### src/rtl/risc_pkg.sv
// Shared opcode map, InsL sub-codes, step numbers and control types for the multicycle RISC core.
package risc_pkg;

    localparam int unsigned OPC_W  = 5;
    localparam int unsigned SUB_W  = 2;
    localparam int unsigned STEP_W = 3;

    localparam logic [OPC_W-1:0] OP_ALU    = 5'b00000;
    localparam logic [OPC_W-1:0] OP_LHI    = 5'b00001;
    localparam logic [OPC_W-1:0] OP_LLI    = 5'b00010;
    localparam logic [OPC_W-1:0] OP_LDRRI  = 5'b00011;
    localparam logic [OPC_W-1:0] OP_LDRRR  = 5'b00100;
    localparam logic [OPC_W-1:0] OP_STRRI  = 5'b00101;
    localparam logic [OPC_W-1:0] OP_STRCMP = 5'b00110;
    localparam logic [OPC_W-1:0] OP_ADDI   = 5'b00111;
    localparam logic [OPC_W-1:0] OP_SUBI   = 5'b01000;
    localparam logic [OPC_W-1:0] OP_MOV    = 5'b01011;
    localparam logic [OPC_W-1:0] OP_JMP    = 5'b10000;
    localparam logic [OPC_W-1:0] OP_JALRL  = 5'b10001;
    localparam logic [OPC_W-1:0] OP_JALRR  = 5'b10010;
    localparam logic [OPC_W-1:0] OP_JR     = 5'b10011;
    localparam logic [OPC_W-1:0] OP_BCOND  = 5'b11000;
    localparam logic [OPC_W-1:0] OP_BAL    = 5'b11001;
    localparam logic [OPC_W-1:0] OP_SYS    = 5'b11100;

    // InsL sub-codes: ALU flavour, STR/CMP split, and system OutR/HLT split
    localparam logic [SUB_W-1:0] SUB_ADD   = 2'b00;
    localparam logic [SUB_W-1:0] SUB_ADC   = 2'b01;
    localparam logic [SUB_W-1:0] SUB_SUB   = 2'b10;
    localparam logic [SUB_W-1:0] SUB_SBB   = 2'b11;
    localparam logic [SUB_W-1:0] SUB_STRRR = 2'b00;
    localparam logic [SUB_W-1:0] SUB_CMP   = 2'b01;
    localparam logic [SUB_W-1:0] SUB_OUTR  = 2'b00;
    localparam logic [SUB_W-1:0] SUB_HLT   = 2'b01;

    localparam logic [STEP_W-1:0] STEP_FETCH  = 3'd0;
    localparam logic [STEP_W-1:0] STEP_DECODE = 3'd1;
    localparam logic [STEP_W-1:0] STEP_EXEC   = 3'd2;
    localparam logic [STEP_W-1:0] STEP_MEM    = 3'd3;
    localparam logic [STEP_W-1:0] STEP_WB     = 3'd4;

    typedef enum logic [3:0] {
        CL_NOP,
        CL_LOAD_IMM,
        CL_ALU,
        CL_CMP,
        CL_LDR,
        CL_STR,
        CL_BR,
        CL_JAL,
        CL_OUT,
        CL_HLT
    } op_class_t;

    typedef enum logic {
        ST_RUN,
        ST_HALT
    } ctrl_state_t;

    // Step at which an instruction of the given class ends
    function automatic logic [STEP_W-1:0] last_step_of(input op_class_t cls);
        case (cls)
            CL_ALU, CL_CMP, CL_STR: last_step_of = STEP_MEM;
            CL_LDR:                 last_step_of = STEP_WB;
            default:                last_step_of = STEP_EXEC;
        endcase
    endfunction

endpackage

### src/rtl/multicycle_ctrl_decode.sv
// Combinational opcode decoder: maps (InsM, InsL) to instruction class and last step.
module multicycle_ctrl_decode
    import risc_pkg::*;
(
    input  logic [OPC_W-1:0]  ins_m,
    input  logic [SUB_W-1:0]  ins_l,
    output op_class_t         op_class,
    output logic [STEP_W-1:0] last_step
);

    always_comb begin
        op_class = CL_NOP;
        case (ins_m)
            OP_LHI, OP_LLI, OP_MOV: op_class = CL_LOAD_IMM;
            OP_ALU: begin
                case (ins_l)
                    SUB_ADD, SUB_ADC, SUB_SUB, SUB_SBB: op_class = CL_ALU;
                    default:                            op_class = CL_NOP;
                endcase
            end
            OP_ADDI, OP_SUBI:   op_class = CL_ALU;
            OP_LDRRI, OP_LDRRR: op_class = CL_LDR;
            OP_STRRI:           op_class = CL_STR;
            OP_STRCMP: begin
                if (ins_l == SUB_STRRR) begin
                    op_class = CL_STR;
                end else if (ins_l == SUB_CMP) begin
                    op_class = CL_CMP;
                end
            end
            OP_BCOND, OP_BAL, OP_JMP, OP_JR: op_class = CL_BR;
            OP_JALRL, OP_JALRR:              op_class = CL_JAL;
            OP_SYS: begin
                if (ins_l == SUB_OUTR) begin
                    op_class = CL_OUT;
                end else if (ins_l == SUB_HLT) begin
                    op_class = CL_HLT;
                end
            end
            default: op_class = CL_NOP;
        endcase
        last_step = last_step_of(op_class);
    end

endmodule

### src/rtl/multicycle_ctrl.sv
// Step sequencer and per-step control strobe generator for the multicycle RISC core.
// Optional: MULTICYCLE_CTRL_MEM_WAIT_EN makes memory steps wait for MemRdy.
module multicycle_ctrl
    import risc_pkg::*;
#(
    parameter int unsigned CNT_W       = 3,
    parameter int unsigned HALT_STICKY = 1
) (
    input  logic             clk,
    input  logic             Rst,
    input  logic [OPC_W-1:0] InsM,
    input  logic [SUB_W-1:0] InsL,
    input  logic             MemRdy,
    input  logic             Resume,
    output logic [CNT_W-1:0] Cnt,
    output logic             Buff_PC,
    output logic             IR_Ld,
    output logic             PC_Ld,
    output logic             ALUorNot,
    output logic             RegWr,
    output logic             MemRd,
    output logic             MemWr,
    output logic             FlagWr,
    output logic             Halted
);

    ctrl_state_t       state_q, state_d;
    logic [CNT_W-1:0]  cnt_q, cnt_d;
    op_class_t         op_q, op_d;
    logic [STEP_W-1:0] last_q, last_d;
    op_class_t         dec_class;
    logic [STEP_W-1:0] dec_last;
    logic              mem_wait;
    logic              stall;
    logic              is_exec, is_mem, is_wb;

`ifdef MULTICYCLE_CTRL_MEM_WAIT_EN
    assign mem_wait = ~MemRdy;
`else
    logic unused_mem_rdy;
    assign unused_mem_rdy = MemRdy;
    assign mem_wait       = 1'b0;
`endif

    multicycle_ctrl_decode u_decode (
        .ins_m     (InsM),
        .ins_l     (InsL),
        .op_class  (dec_class),
        .last_step (dec_last)
    );

    assign is_exec = (cnt_q == CNT_W'(STEP_EXEC));
    assign is_mem  = (cnt_q == CNT_W'(STEP_MEM));
    assign is_wb   = (cnt_q == CNT_W'(STEP_WB));

    always_ff @(posedge clk) begin
        if (Rst) begin
            state_q <= ST_RUN;
            cnt_q   <= '0;
            op_q    <= CL_NOP;
            last_q  <= STEP_EXEC;
        end else begin
            state_q <= state_d;
            cnt_q   <= cnt_d;
            op_q    <= op_d;
            last_q  <= last_d;
        end
    end

    always_comb begin
        state_d  = state_q;
        cnt_d    = cnt_q;
        op_d     = op_q;
        last_d   = last_q;
        stall    = 1'b0;
        Cnt      = cnt_q;
        Buff_PC  = 1'b0;
        IR_Ld    = 1'b0;
        PC_Ld    = 1'b0;
        ALUorNot = 1'b0;
        RegWr    = 1'b0;
        MemRd    = 1'b0;
        MemWr    = 1'b0;
        FlagWr   = 1'b0;
        Halted   = 1'b0;

        case (state_q)
            ST_RUN: begin
                if (cnt_q == CNT_W'(STEP_FETCH)) begin
                    IR_Ld = 1'b1;
                    PC_Ld = 1'b1;
                    cnt_d = cnt_q + CNT_W'(1);
                end else if (cnt_q == CNT_W'(STEP_DECODE)) begin
                    op_d   = dec_class;
                    last_d = dec_last;
                    cnt_d  = cnt_q + CNT_W'(1);
                end else begin
                    case (op_q)
                        CL_LOAD_IMM: RegWr = is_exec;
                        CL_ALU: begin
                            ALUorNot = is_exec | is_mem;
                            FlagWr   = is_exec;
                            RegWr    = is_mem;
                        end
                        CL_CMP: begin
                            ALUorNot = is_exec;
                            FlagWr   = is_exec;
                        end
                        CL_LDR: begin
                            ALUorNot = is_exec;
                            MemRd    = is_mem;
                            RegWr    = is_wb;
                            stall    = is_mem & mem_wait;
                        end
                        CL_STR: begin
                            ALUorNot = is_exec;
                            MemWr    = is_mem;
                            stall    = is_mem & mem_wait;
                        end
                        CL_BR:  PC_Ld = is_exec;
                        CL_JAL: begin
                            PC_Ld = is_exec;
                            RegWr = is_exec;
                        end
                        default: ;
                    endcase

                    // HLT parks at step 2 without ending; stalls hold the step
                    if (op_q == CL_HLT) begin
                        state_d = ST_HALT;
                    end else if (stall) begin
                        cnt_d = cnt_q;
                    end else if (cnt_q == CNT_W'(last_q)) begin
                        Buff_PC = 1'b1;
                        cnt_d   = '0;
                    end else if (cnt_q >= CNT_W'(STEP_WB)) begin
                        cnt_d = '0;
                    end else begin
                        cnt_d = cnt_q + CNT_W'(1);
                    end
                end
            end
            ST_HALT: begin
                Halted = 1'b1;
                if ((HALT_STICKY == 0) && Resume) begin
                    state_d = ST_RUN;
                    cnt_d   = '0;
                end
            end
            default: state_d = ST_RUN;
        endcase

        // Reset blanks every output, including the step count
        if (Rst) begin
            Cnt      = '0;
            Buff_PC  = 1'b0;
            IR_Ld    = 1'b0;
            PC_Ld    = 1'b0;
            ALUorNot = 1'b0;
            RegWr    = 1'b0;
            MemRd    = 1'b0;
            MemWr    = 1'b0;
            FlagWr   = 1'b0;
            Halted   = 1'b0;
        end
    end

endmodule

### config.mk
export PLATFORM = asap7
export DESIGN_NAME = multicycle_ctrl
export DESIGN_NICKNAME = d
export VERILOG_FILES = /design/src/rtl/risc_pkg.sv /design/src/rtl/multicycle_ctrl_decode.sv /design/src/rtl/multicycle_ctrl.sv
export SDC_FILE = /design/constraint.sdc
export NUM_CORES = 1
export LEC_CHECK = 0
export BUFFER_PORTS_ARGS = -buffer_cell BUFx2_ASAP7_75t_R
export CORE_MARGIN = 1.5
export CORE_UTILIZATION = 50
export CORNER = BC
export CTS_BUF_LIST = BUFx2_ASAP7_75t_R BUFx4_ASAP7_75t_R BUFx8_ASAP7_75t_R
export DETAILED_ROUTE_END_ITERATION = 8
export MAX_ROUTING_LAYER = M5
export PLACE_DENSITY_LB_ADDON = 0.1
export SLEW_MARGIN = 20
export SYNTH_ARGS = -nofsm -noshare
export SYNTH_HDL_FRONTEND = slang
export SYNTH_SLANG_ARGS = --single-unit
### constraint.sdc
# times in ps, capacitances in fF
create_clock -name clk -period 380 [get_ports clk]
set_input_delay 19 -clock clk [delete_from_list [all_inputs] [get_ports clk]]
set_output_delay 19 -clock clk [all_outputs]
set_load 2 [all_outputs]
==> flow_metrics.py, run 1 <==
metrics = {
    "worst_setup_path": {
        "crit_path_cell_trace": "INVx1 > AND3x1 > AO32x1 > AO21x1 > AND3x1 > BUFx2",
        "r2r-start": "cnt_q[2]",
        "path_class": "reg2out",
        "crit_path_max_fanout": 9,
        "critPathLaunchType": "flip-flop",
        "endpoint": "RegWr",
        "reg2reg_to": "last_q[0]",
        "regToRegSetupSlack_ps": 190,
        "cpMaxStageDelayCell": "DFFHQNx1",
        "cp.arrival_ps": 211,
        "slowest_delay_ps": 62,
        "crit_top_cell": "AND3x1",
        "endpoint_kind": "primary output",
        "startpoint": "cnt_q[1]",
        "r2r_cells": 5,
        "critPathRequiredTime_ps": 361,
    },
    "yosys": {
        "ys_seq_elements": 11,
        "syn_inst": 123,
        "synthTopCellsByArea": "DFFHQNx1, AND3x1, AND2x2",
        "syn_nets": 134,
        "avgSynthCellArea_um2": 0.113,
        "synth_top_area_cell": "DFFHQNx1",
        "synth_cell_type_count": 30,
        "netlist_area_um2": 13.9,
        "yosysWarnings": 1,
        "post-synth-top-area-fraction_pct": 23.1,
        "seq_area_frac_synth_pct": 23.1,
    },
    "flow_run": {
        "drv_cap": 0,
    },
    "global_routing": {
        "grt_pass1_wl_um": 425,
        "grt_use_total_pct": 6.15,
        "grt_max_degree": 13,
        "grt_pass1_vias": 993,
        "grt_overflow": 0,
    },
    "clock_network": {
        "cts.sinks": 11,
        "post_cts.repair.setup_buffers": 0,
        "ctsLongestPathBuffers": 2,
        "cts_buffers": 3,
        "cts_hold_buffers": 0,
        "clk_pin_slew_ps": 17,
        "clockRootBuffer": "BUFx2",
        "cts_tree": "built",
        "h-tree-depth": 1,
        "clk_latency_ps": 30,
        "cts_resized": 0,
    },
    "detailed_routing": {
        "wl_per_cell_um": 1.47,
        "num_vias": 1105,
        "wl_um": 258,
        "final_antenna_net_count": 0,
        "dr.pass1.iters": 3,
        "drt_iter0_markers": 23,
        "drc": 0,
        "via_per_inst": 6.31,
    },
    "final_layout": {
        "final_cell_mix": "BUFx2, INVx1, AND3x1, AND2x2, DFFHQNx1",
        "diodes": 0,
        "drive_gt1_share_pct": 42.3,
        "design_area_um2": 15.7,
        "area_growth_pct": 13.2,
        "n_fill_cell": 155,
        "final_common_cell": "BUFx2",
        "finalNetCount": 149,
    },
    "sta": {
        "clock_skew_ps": 2.28,
        "tightestPinTransition_ps": 74.7,
        "relSlewSlack_pct": 76.7,
        "hold_violations": 0,
        "tns_ps": 0,
        "final.min_clock_period_ps": 230,
        "finalSetupViolCount": 0,
        "fmax_ghz": 4.34,
        "rsz0062_at_grt": "no",
        "period_share_pct": 60.6,
        "slew_viol_final": 0,
    },
    "power_and_ir_drop": {
        "p_switching_mw": 0.0455,
        "intPower_mw": 0.0894,
        "pwr_density_cell_nw_per_um2": 8570,
        "ir_drop_mv": 3.66,
        "clockPowerShare_pct": 21.6,
        "power_frac_seq_pct": 42.8,
        "combPwrFrac_pct": 35.6,
        "leakage_nw": 9.83,
        "power_mw": 0.135,
        "power_switching_share_pct": 33.7,
    },
    "placed_design": {
        "place_area_um2": 15.4,
        "portBuffers": 20,
        "dpl.hpwl_um": 202,
        "gp_congestion": 0.532,
    },
    "hold_path": {
        "hold_class": "in2reg",
        "hp-start": "Rst",
    },
    "floorplanning": {
        "rows": 19,
        "start_util_pct": 51.7,
        "core_um2": 26.9,
        "dieHeight_um": 8.27,
        "die_w_um": 8.27,
        "dieArea_um2": 68.4,
        "io_pins": 23,
    },
    "status": {
        "outcome": "complete, no violations",
    },
}
[synthesized netlist by cell type]
master / n
OR2x2: 1
AO32x1: 2
AO22x1: 1
AO21x1: 6
AOI211x1: 1
AO221x2: 1
DFFHQNx1: 11
AO221x1: 1
OR4x1: 2
BUFx6f: 3
NAND2x1: 7
OR3x2: 1
XOR2x2: 3
AND5x1: 4
BUFx3: 5
AO21x2: 1
OA21x2: 6
AND2x2: 11
NAND2x2: 1
OR3x1: 6
INVx1: 12
AOI21x1: 4
OAI21x1: 1
OA211x2: 7
XNOR2x2: 1
BUFx2: 2
INVx2: 1
NOR2x1: 8
AND3x1: 12
AND4x1: 1
[critical path: cells and delay by family (launching register included)]
kind                   cells  cell delay [ps]
buffers and inverters      2               36
flip-flops                 1               62
AO/OA/AOI/OAI              2               36
AND/OR/NAND/NOR            2               46
[how the worst min path moves through the flow]
stage	end	slack (ps)	cells past startpoint
floorplan	last_q[2]	29	2
global placement	last_q[2]	37	2
detailed placement	last_q[2]	37	2
CTS	last_q[2]	3	2
global route	last_q[2]	3	2
finish	last_q[2]	3	2
[state kept, by name, indices dropped and copies added, names as in the netlist]
register,count
cnt_q,3
last_q,3
op_q,4
state_q,1
[metal layers]
| layer | routed length, um | vias up | global-route usage [%] |
|---|---|---|---|
| M7 | 0 | - | - |
| M6 | 0 | 0 | - |
| M5 | 9 | 0 | 1.42 |
| M4 | 18 | 12 | 1.57 |
| M3 | 124 | 53 | 8.78 |
| M2 | 106 | 582 | 11.2 |
| M1 | - | 458 | - |
[final cells by class]
cell class / instances / area [um^2] / share of cell area [%]
Inverter: 13 / 0.583 / 3.71
Timing Repair Buffer: 20 / 1.46 / 9.27
Sequential cell: 11 / 3.21 / 20.4
Tap cell: 38 / 1.11 / 7.04
Multi-Input combinational cell: 89 / 9.08 / 57.7
Clock buffer: 4 / 0.292 / 1.85
[logic make-up (layout without fill, tap and decap cells)]
| group | after synthesis | count (layout) | share of synthesized area (%) |
|---|---|---|---|
| xor+xnor | 4 | 4 | 4.62 |
| simple gates | 54 | 54 | 35.7 |
| buf+inv | 23 | 37 | 11.5 |
| flops | 11 | 11 | 23.1 |
| compound gates | 31 | 31 | 25.1 |
[power groups by stage]
stage | Combinational, mW | Sequential, mW | Clock (mW)
floorplan | 0.0501 | 0.0548 | 0
global placement | 0.0476 | 0.0592 | 0
detailed placement | 0.0480 | 0.0592 | 0
CTS | 0.0481 | 0.0577 | 0.0294
global route | 0.0503 | 0.0582 | 0.0308
finish | 0.0480 | 0.0577 | 0.0292
[stage by stage]
step / hold slack [ps] / worst slack [ps] / std cells / utilization (%)
CTS: 3.34 / 150 / 175 / 58.5
finish: 2.91 / 150 / 175 / 58.5
floorplan: 28.8 / 212 / 123 / -
detailed placement: 37.2 / 185 / 171 / 57.5
global placement: 37.0 / 185 / 171 / 57.5
global route: 3.24 / 141 / 175 / 58.5
Power figures use the tool's default switching activity.
==> run 2, diff against run 1 <==
==> constraint.sdc (replaced) <==
# times in ps, capacitances in fF
create_clock -name clk -period 230 [get_ports clk]
set_input_delay 11.5 -clock clk [delete_from_list [all_inputs] [get_ports clk]]
set_output_delay 11.5 -clock clk [all_outputs]
set_load 2 [all_outputs]
==> flow_metrics.py, run 2 (synthesis gave the netlist of run 1 again) <==
metrics = {
    "detailed_routing": {
        "wl_m3_um": 124,
        "via_per_inst": 6.20,
        "wl_um": 264,
        "wl_per_cell_um": 1.50,
        "drc": 0,
        "final_antenna_net_count": 0,
        "routed-wl-m4_um": 13,
        "dr.pass1.iters": 2,
        "num_vias": 1092,
        "wl_m2_um": 114,
        "drt_iter0_markers": 16,
    },
    "sta": {
        "finalSetupViolCount": 0,
        "worst_slack_ps": 14.2,
        "clock_skew_ps": 1.68,
        "hold_violations": 0,
        "tightestPinTransition_ps": 75.1,
        "period_share_pct": 93.8,
        "relSlewSlack_pct": 76.5,
        "fmax_ghz": 4.63,
        "slew_viol_final": 0,
        "final.min_clock_period_ps": 216,
        "tns_ps": 0,
        "rsz0062_at_grt": "no",
    },
    "power_and_ir_drop": {
        "pwr_density_cell_nw_per_um2": 14100,
        "leakage_nw": 9.92,
        "ir_drop_mv": 6.36,
    },
    "placed_design": {
        "placed_cells_incl_taps": 171,
        "portBuffers": 20,
        "gp_congestion": 0.535,
        "dpl.hpwl_um": 208,
        "pre_cts_slack_ps": 42.5,
    },
    "flow_run": {
        "drv_cap": 0,
    },
    "floorplanning": {
        "dieHeight_um": 8.27,
        "io_pins": 23,
        "die_w_um": 8.27,
        "start_util_pct": 51.7,
        "rows": 19,
        "dieArea_um2": 68.4,
        "core_um2": 26.9,
    },
    "worst_setup_path": {
        "critPathLaunchType": "flip-flop",
        "crit_path_cell_trace": "INVx1 > AND3x1 > AO32x1 > AO21x1 > AND3x1 > BUFx2",
        "endpoint_kind": "primary output",
        "cpMaxStageDelayCell": "DFFHQNx2",
        "crit_path_max_fanout": 9,
        "slowest_delay_ps": 59,
        "critPathRequiredTime_ps": 219,
        "path_class": "reg2out",
        "cp.arrival_ps": 204,
        "crit_buf_inv": 2,
        "crit_top_cell": "AND3x1",
        "crit_family": "flip-flops",
    },
    "final_layout": {
        "final_cell_mix": "BUFx2, INVx1, AND3x1, AND2x2, DFFHQNx1",
        "n_fill_cell": 161,
        "finalNetCount": 150,
        "final_common_cell": "BUFx2",
        "largest_reg_flops": 4,
        "diodes": 0,
        "drive_gt1_share_pct": 43.5,
        "fin_util_pct": 58.9,
        "area_growth_pct": 13.8,
        "reg_top3": "op_q x4, cnt_q x3, last_q x3",
        "largest-register": "op_q",
        "layoutNonFillerInstCount": 176,
    },
    "global_routing": {
        "grt_max_degree": 13,
        "grt_pass1_vias": 1018,
        "grt_use_total_pct": 6.25,
        "grt_pass1_wl_um": 436,
        "grt_overflow": 0,
    },
    "clock_network": {
        "clk_pin_slew_ps": 16,
        "post_cts.repair.setup_buffers": 0,
        "clk_latency_ps": 30,
        "cts_buffers": 3,
        "cts_tree": "built",
        "clockRootBuffer": "BUFx2",
        "h-tree-depth": 1,
        "ctsLongestPathBuffers": 2,
        "cts.sinks": 11,
    },
    "status": {
        "outcome": "complete, no violations",
    },
    "hold_path": {
        "hold_class": "in2reg",
    },
}
run 2: cell types whose count changed in the layout (fill, tap and decap cells not counted):
cell      previous run  this run
BUFx2               24        25
DFFHQNx1            11        10
DFFHQNx2             0         1
run 2: worst paths after layout:
check	start	endpoint	slack (ps)	cells after the start
hold / removal	Rst	last_q[2]	7	3
setup / recovery	cnt_q[1]	RegWr	14	6
hold reg to reg	last_q[2]	last_q[2]	50	2
setup reg to reg	cnt_q[2]	last_q[0]	41	5
run 2: what timing repair did:
item	CTS	global route
endpoints found under the setup margin	0	1
hold buffers	1	0
endpoints found under the hold margin	1	0
gates resized for setup	0	1
run 2: per-stage QoR:
step           hold slack [ps]  area, um^2  power, mW
4_1_cts                   6.81        15.8      0.224
3_5_place_dp              29.6        15.4      0.177
2_1_floorplan             21.3        13.9      0.173
3_3_place_gp              29.6        15.4      0.176
5_1_grt                   6.67        15.8      0.231
6_report                  6.93        15.8      0.223
run 2: routing by layer:
layer	part of all wire [%]	vias to the layer above	global-route usage, %
M7	0	-	-
M4	4.9	13	1.63
M5	4.5	0	1.78
M1	-	460	-
M6	0	0	-
M3	47	39	9.47
M2	43	580	10.4
run 2: final cells by class:
class | instances | area (um^2) | share of cell area, %
repair buffers | 21 | 1.53 | 9.68
well taps | 38 | 1.11 | 7.00
flip-flops and latches | 11 | 3.22 | 20.4
inverters | 13 | 0.583 | 3.69
clock buffers | 4 | 0.292 | 1.84
multi-input cells | 89 | 9.08 | 57.4
run 2: power by group:
part	switching, mW	internal [mW]	total (mW)
clock network	0.0247	0.0231	0.0478
registers	0.0130	0.0828	0.0958
logic	0.0375	0.0423	0.0797
total	0.0752	0.148	0.223
run 2: worst reg2reg max path: cells and delay by family, from the launching register on:
| kind | cells | stage delay [ps] |
|---|---|---|
| flops | 1 | 65 |
| compound gates | 3 | 69 |
| simple gates | 2 | 53 |
==> run 3, diff against run 2 <==
--- a/config.mk
+++ b/config.mk
@@ -11,6 +11,7 @@
 export CORNER = BC
 export CTS_BUF_LIST = BUFx2_ASAP7_75t_R BUFx4_ASAP7_75t_R BUFx8_ASAP7_75t_R
 export DETAILED_ROUTE_END_ITERATION = 8
+export GPL_TIMING_DRIVEN = 0
 export MAX_ROUTING_LAYER = M5
 export PLACE_DENSITY_LB_ADDON = 0.1
 export SLEW_MARGIN = 20
==> flow_metrics.py, run 3 (synthesis gave the netlist of run 1 again) <==
metrics = {
    "clock_network": {
        "cts.sinks": 11,
        "ctsLongestPathBuffers": 2,
        "post_cts.repair.setup_buffers": 0,
        "clk_pin_slew_ps": 17,
        "h-tree-depth": 1,
        "cts_tree": "built",
        "cts_buffers": 3,
        "clockRootBuffer": "BUFx2",
        "clk_latency_ps": 30,
    },
    "hold_path": {
        "hold_class": "in2reg",
    },
    "sta": {
        "period_share_pct": 90.2,
        "slew_viol_final": 0,
        "relSlewSlack_pct": 85.7,
        "clock_skew_ps": 2.10,
        "final.min_clock_period_ps": 208,
        "worst_slack_ps": 22.5,
        "tns_ps": 0,
        "fmax_ghz": 4.82,
        "finalHoldWorstSlack_ps": 5.21,
        "finalSetupViolCount": 0,
        "tightestPinTransition_ps": 45.7,
        "hold_violations": 0,
        "rsz0062_at_grt": "no",
    },
    "floorplanning": {
        "die_w_um": 8.27,
        "rows": 19,
        "core_um2": 26.9,
        "dieHeight_um": 8.27,
        "dieArea_um2": 68.4,
        "start_util_pct": 51.7,
        "io_pins": 23,
    },
    "final_layout": {
        "final_cell_mix": "BUFx2, INVx1, AND3x1, AND2x2, DFFHQNx1",
        "largest_reg_flops": 4,
        "reg_top3": "op_q x4, cnt_q x3, last_q x3",
        "largest-register": "op_q",
        "finalNetCount": 155,
        "area_growth_pct": 18.5,
        "drive_gt1_share_pct": 44.8,
        "final_common_cell": "BUFx2",
        "n_fill_cell": 167,
        "diodes": 0,
    },
    "global_routing": {
        "grt_use_total_pct": 6.72,
        "grt_max_degree": 11,
        "grt_overflow": 0,
        "grt_pass1_vias": 1074,
        "grt_pass1_wl_um": 467,
    },
    "worst_setup_path": {
        "critPathLaunchType": "flip-flop",
        "critPathRequiredTime_ps": 219,
        "crit_path_max_fanout": 9,
        "endpoint_kind": "primary output",
        "path_class": "reg2out",
        "cp.arrival_ps": 196,
    },
    "detailed_routing": {
        "wl_per_cell_um": 1.50,
        "drt_iter0_markers": 46,
        "maxUsedRoutingLayer": "M5",
        "final_antenna_net_count": 0,
        "via_per_inst": 6.15,
        "dr.pass1.iters": 2,
        "wl_um": 271,
        "drc": 0,
        "routed-wl-m4_um": 17,
        "num_vias": 1113,
        "wl_m2_um": 110,
        "wl_m3_um": 131,
    },
    "power_and_ir_drop": {
        "power_mw": 0.233,
        "leakage_nw": 10.8,
        "ir_drop_mv": 5.21,
        "pwr_density_cell_nw_per_um2": 14200,
    },
    "flow_run": {
        "drv_cap": 0,
    },
    "placed_design": {
        "portBuffers": 15,
        "gp_congestion": 0.531,
        "dpl.hpwl_um": 216,
        "pre_cts_slack_ps": 56.6,
    },
    "status": {
        "outcome": "complete, no violations",
    },
}
## run 3: cell count changes in the layout (fill, tap and decap cells not counted), sizes merged
cell,change
BUF,+5
## run 3: cell type report
cell class                 count  area, um^2  share of cell area, %
sequential                    11        3.21                   19.5
inverter                      13       0.583                   3.54
buffer                        10        1.02                   6.20
clock buffer                   4       0.292                   1.77
multi-input combinational     89        9.08                   55.2
tap                           38        1.11                   6.73
timing repair buffer          16        1.17                   7.09
## run 3: path summary, 6_finish.rpt
path	from	to	slack, ps	depth (start not counted)
max	cnt_q[1]	RegWr	22	7
min	InsM[4]	last_q[2]	5	3
max reg2reg	cnt_q[2]	cnt_q[0]	60	6
min reg2reg	last_q[2]	last_q[2]	50	2
## run 3: worst max-delay path, cell delays in order (launching register included)
cell	delay [ps]
DFFHQNx1	39
BUFx6f	18
INVx1	11
AND3x1	27
AO32x1	22
AO21x1	14
AND3x1	17
BUFx2	15
## run 3: repair_timing
action | 4_1_cts | 5_1_grt
resized for setup | 0 | 0
endpoints found under the setup margin | 0 | 0
endpoints found under the hold margin | 1 | 0
hold buffers | 1 | 0
## run 3: layer usage
layer,track usage [%],vias to the layer above
M3,10.1,42
M5,2.03,0
M7,-,-
M1,-,470
M2,11.4,589
M4,1.57,12
M6,-,0
## run 3: through the flow
| stage | cells | utilization (%) | area [um^2] |
|---|---|---|---|
| 5_1_grt | 181 | 61.3 | 16.5 |
| 6_report | 181 | 61.3 | 16.5 |
| 3_5_place_dp | 176 | 59.9 | 16.1 |
| 3_3_place_gp | 176 | 59.9 | 16.1 |
| 2_1_floorplan | 123 | - | 13.9 |
| 4_1_cts | 181 | 61.3 | 16.5 |
## run 3: report_power, final
group          switching (mW)  total, mW  internal (mW)
Clock                  0.0261     0.0492         0.0231
Combinational          0.0460     0.0951         0.0491
Sequential            0.00617     0.0886         0.0824
Total                  0.0783      0.233          0.155
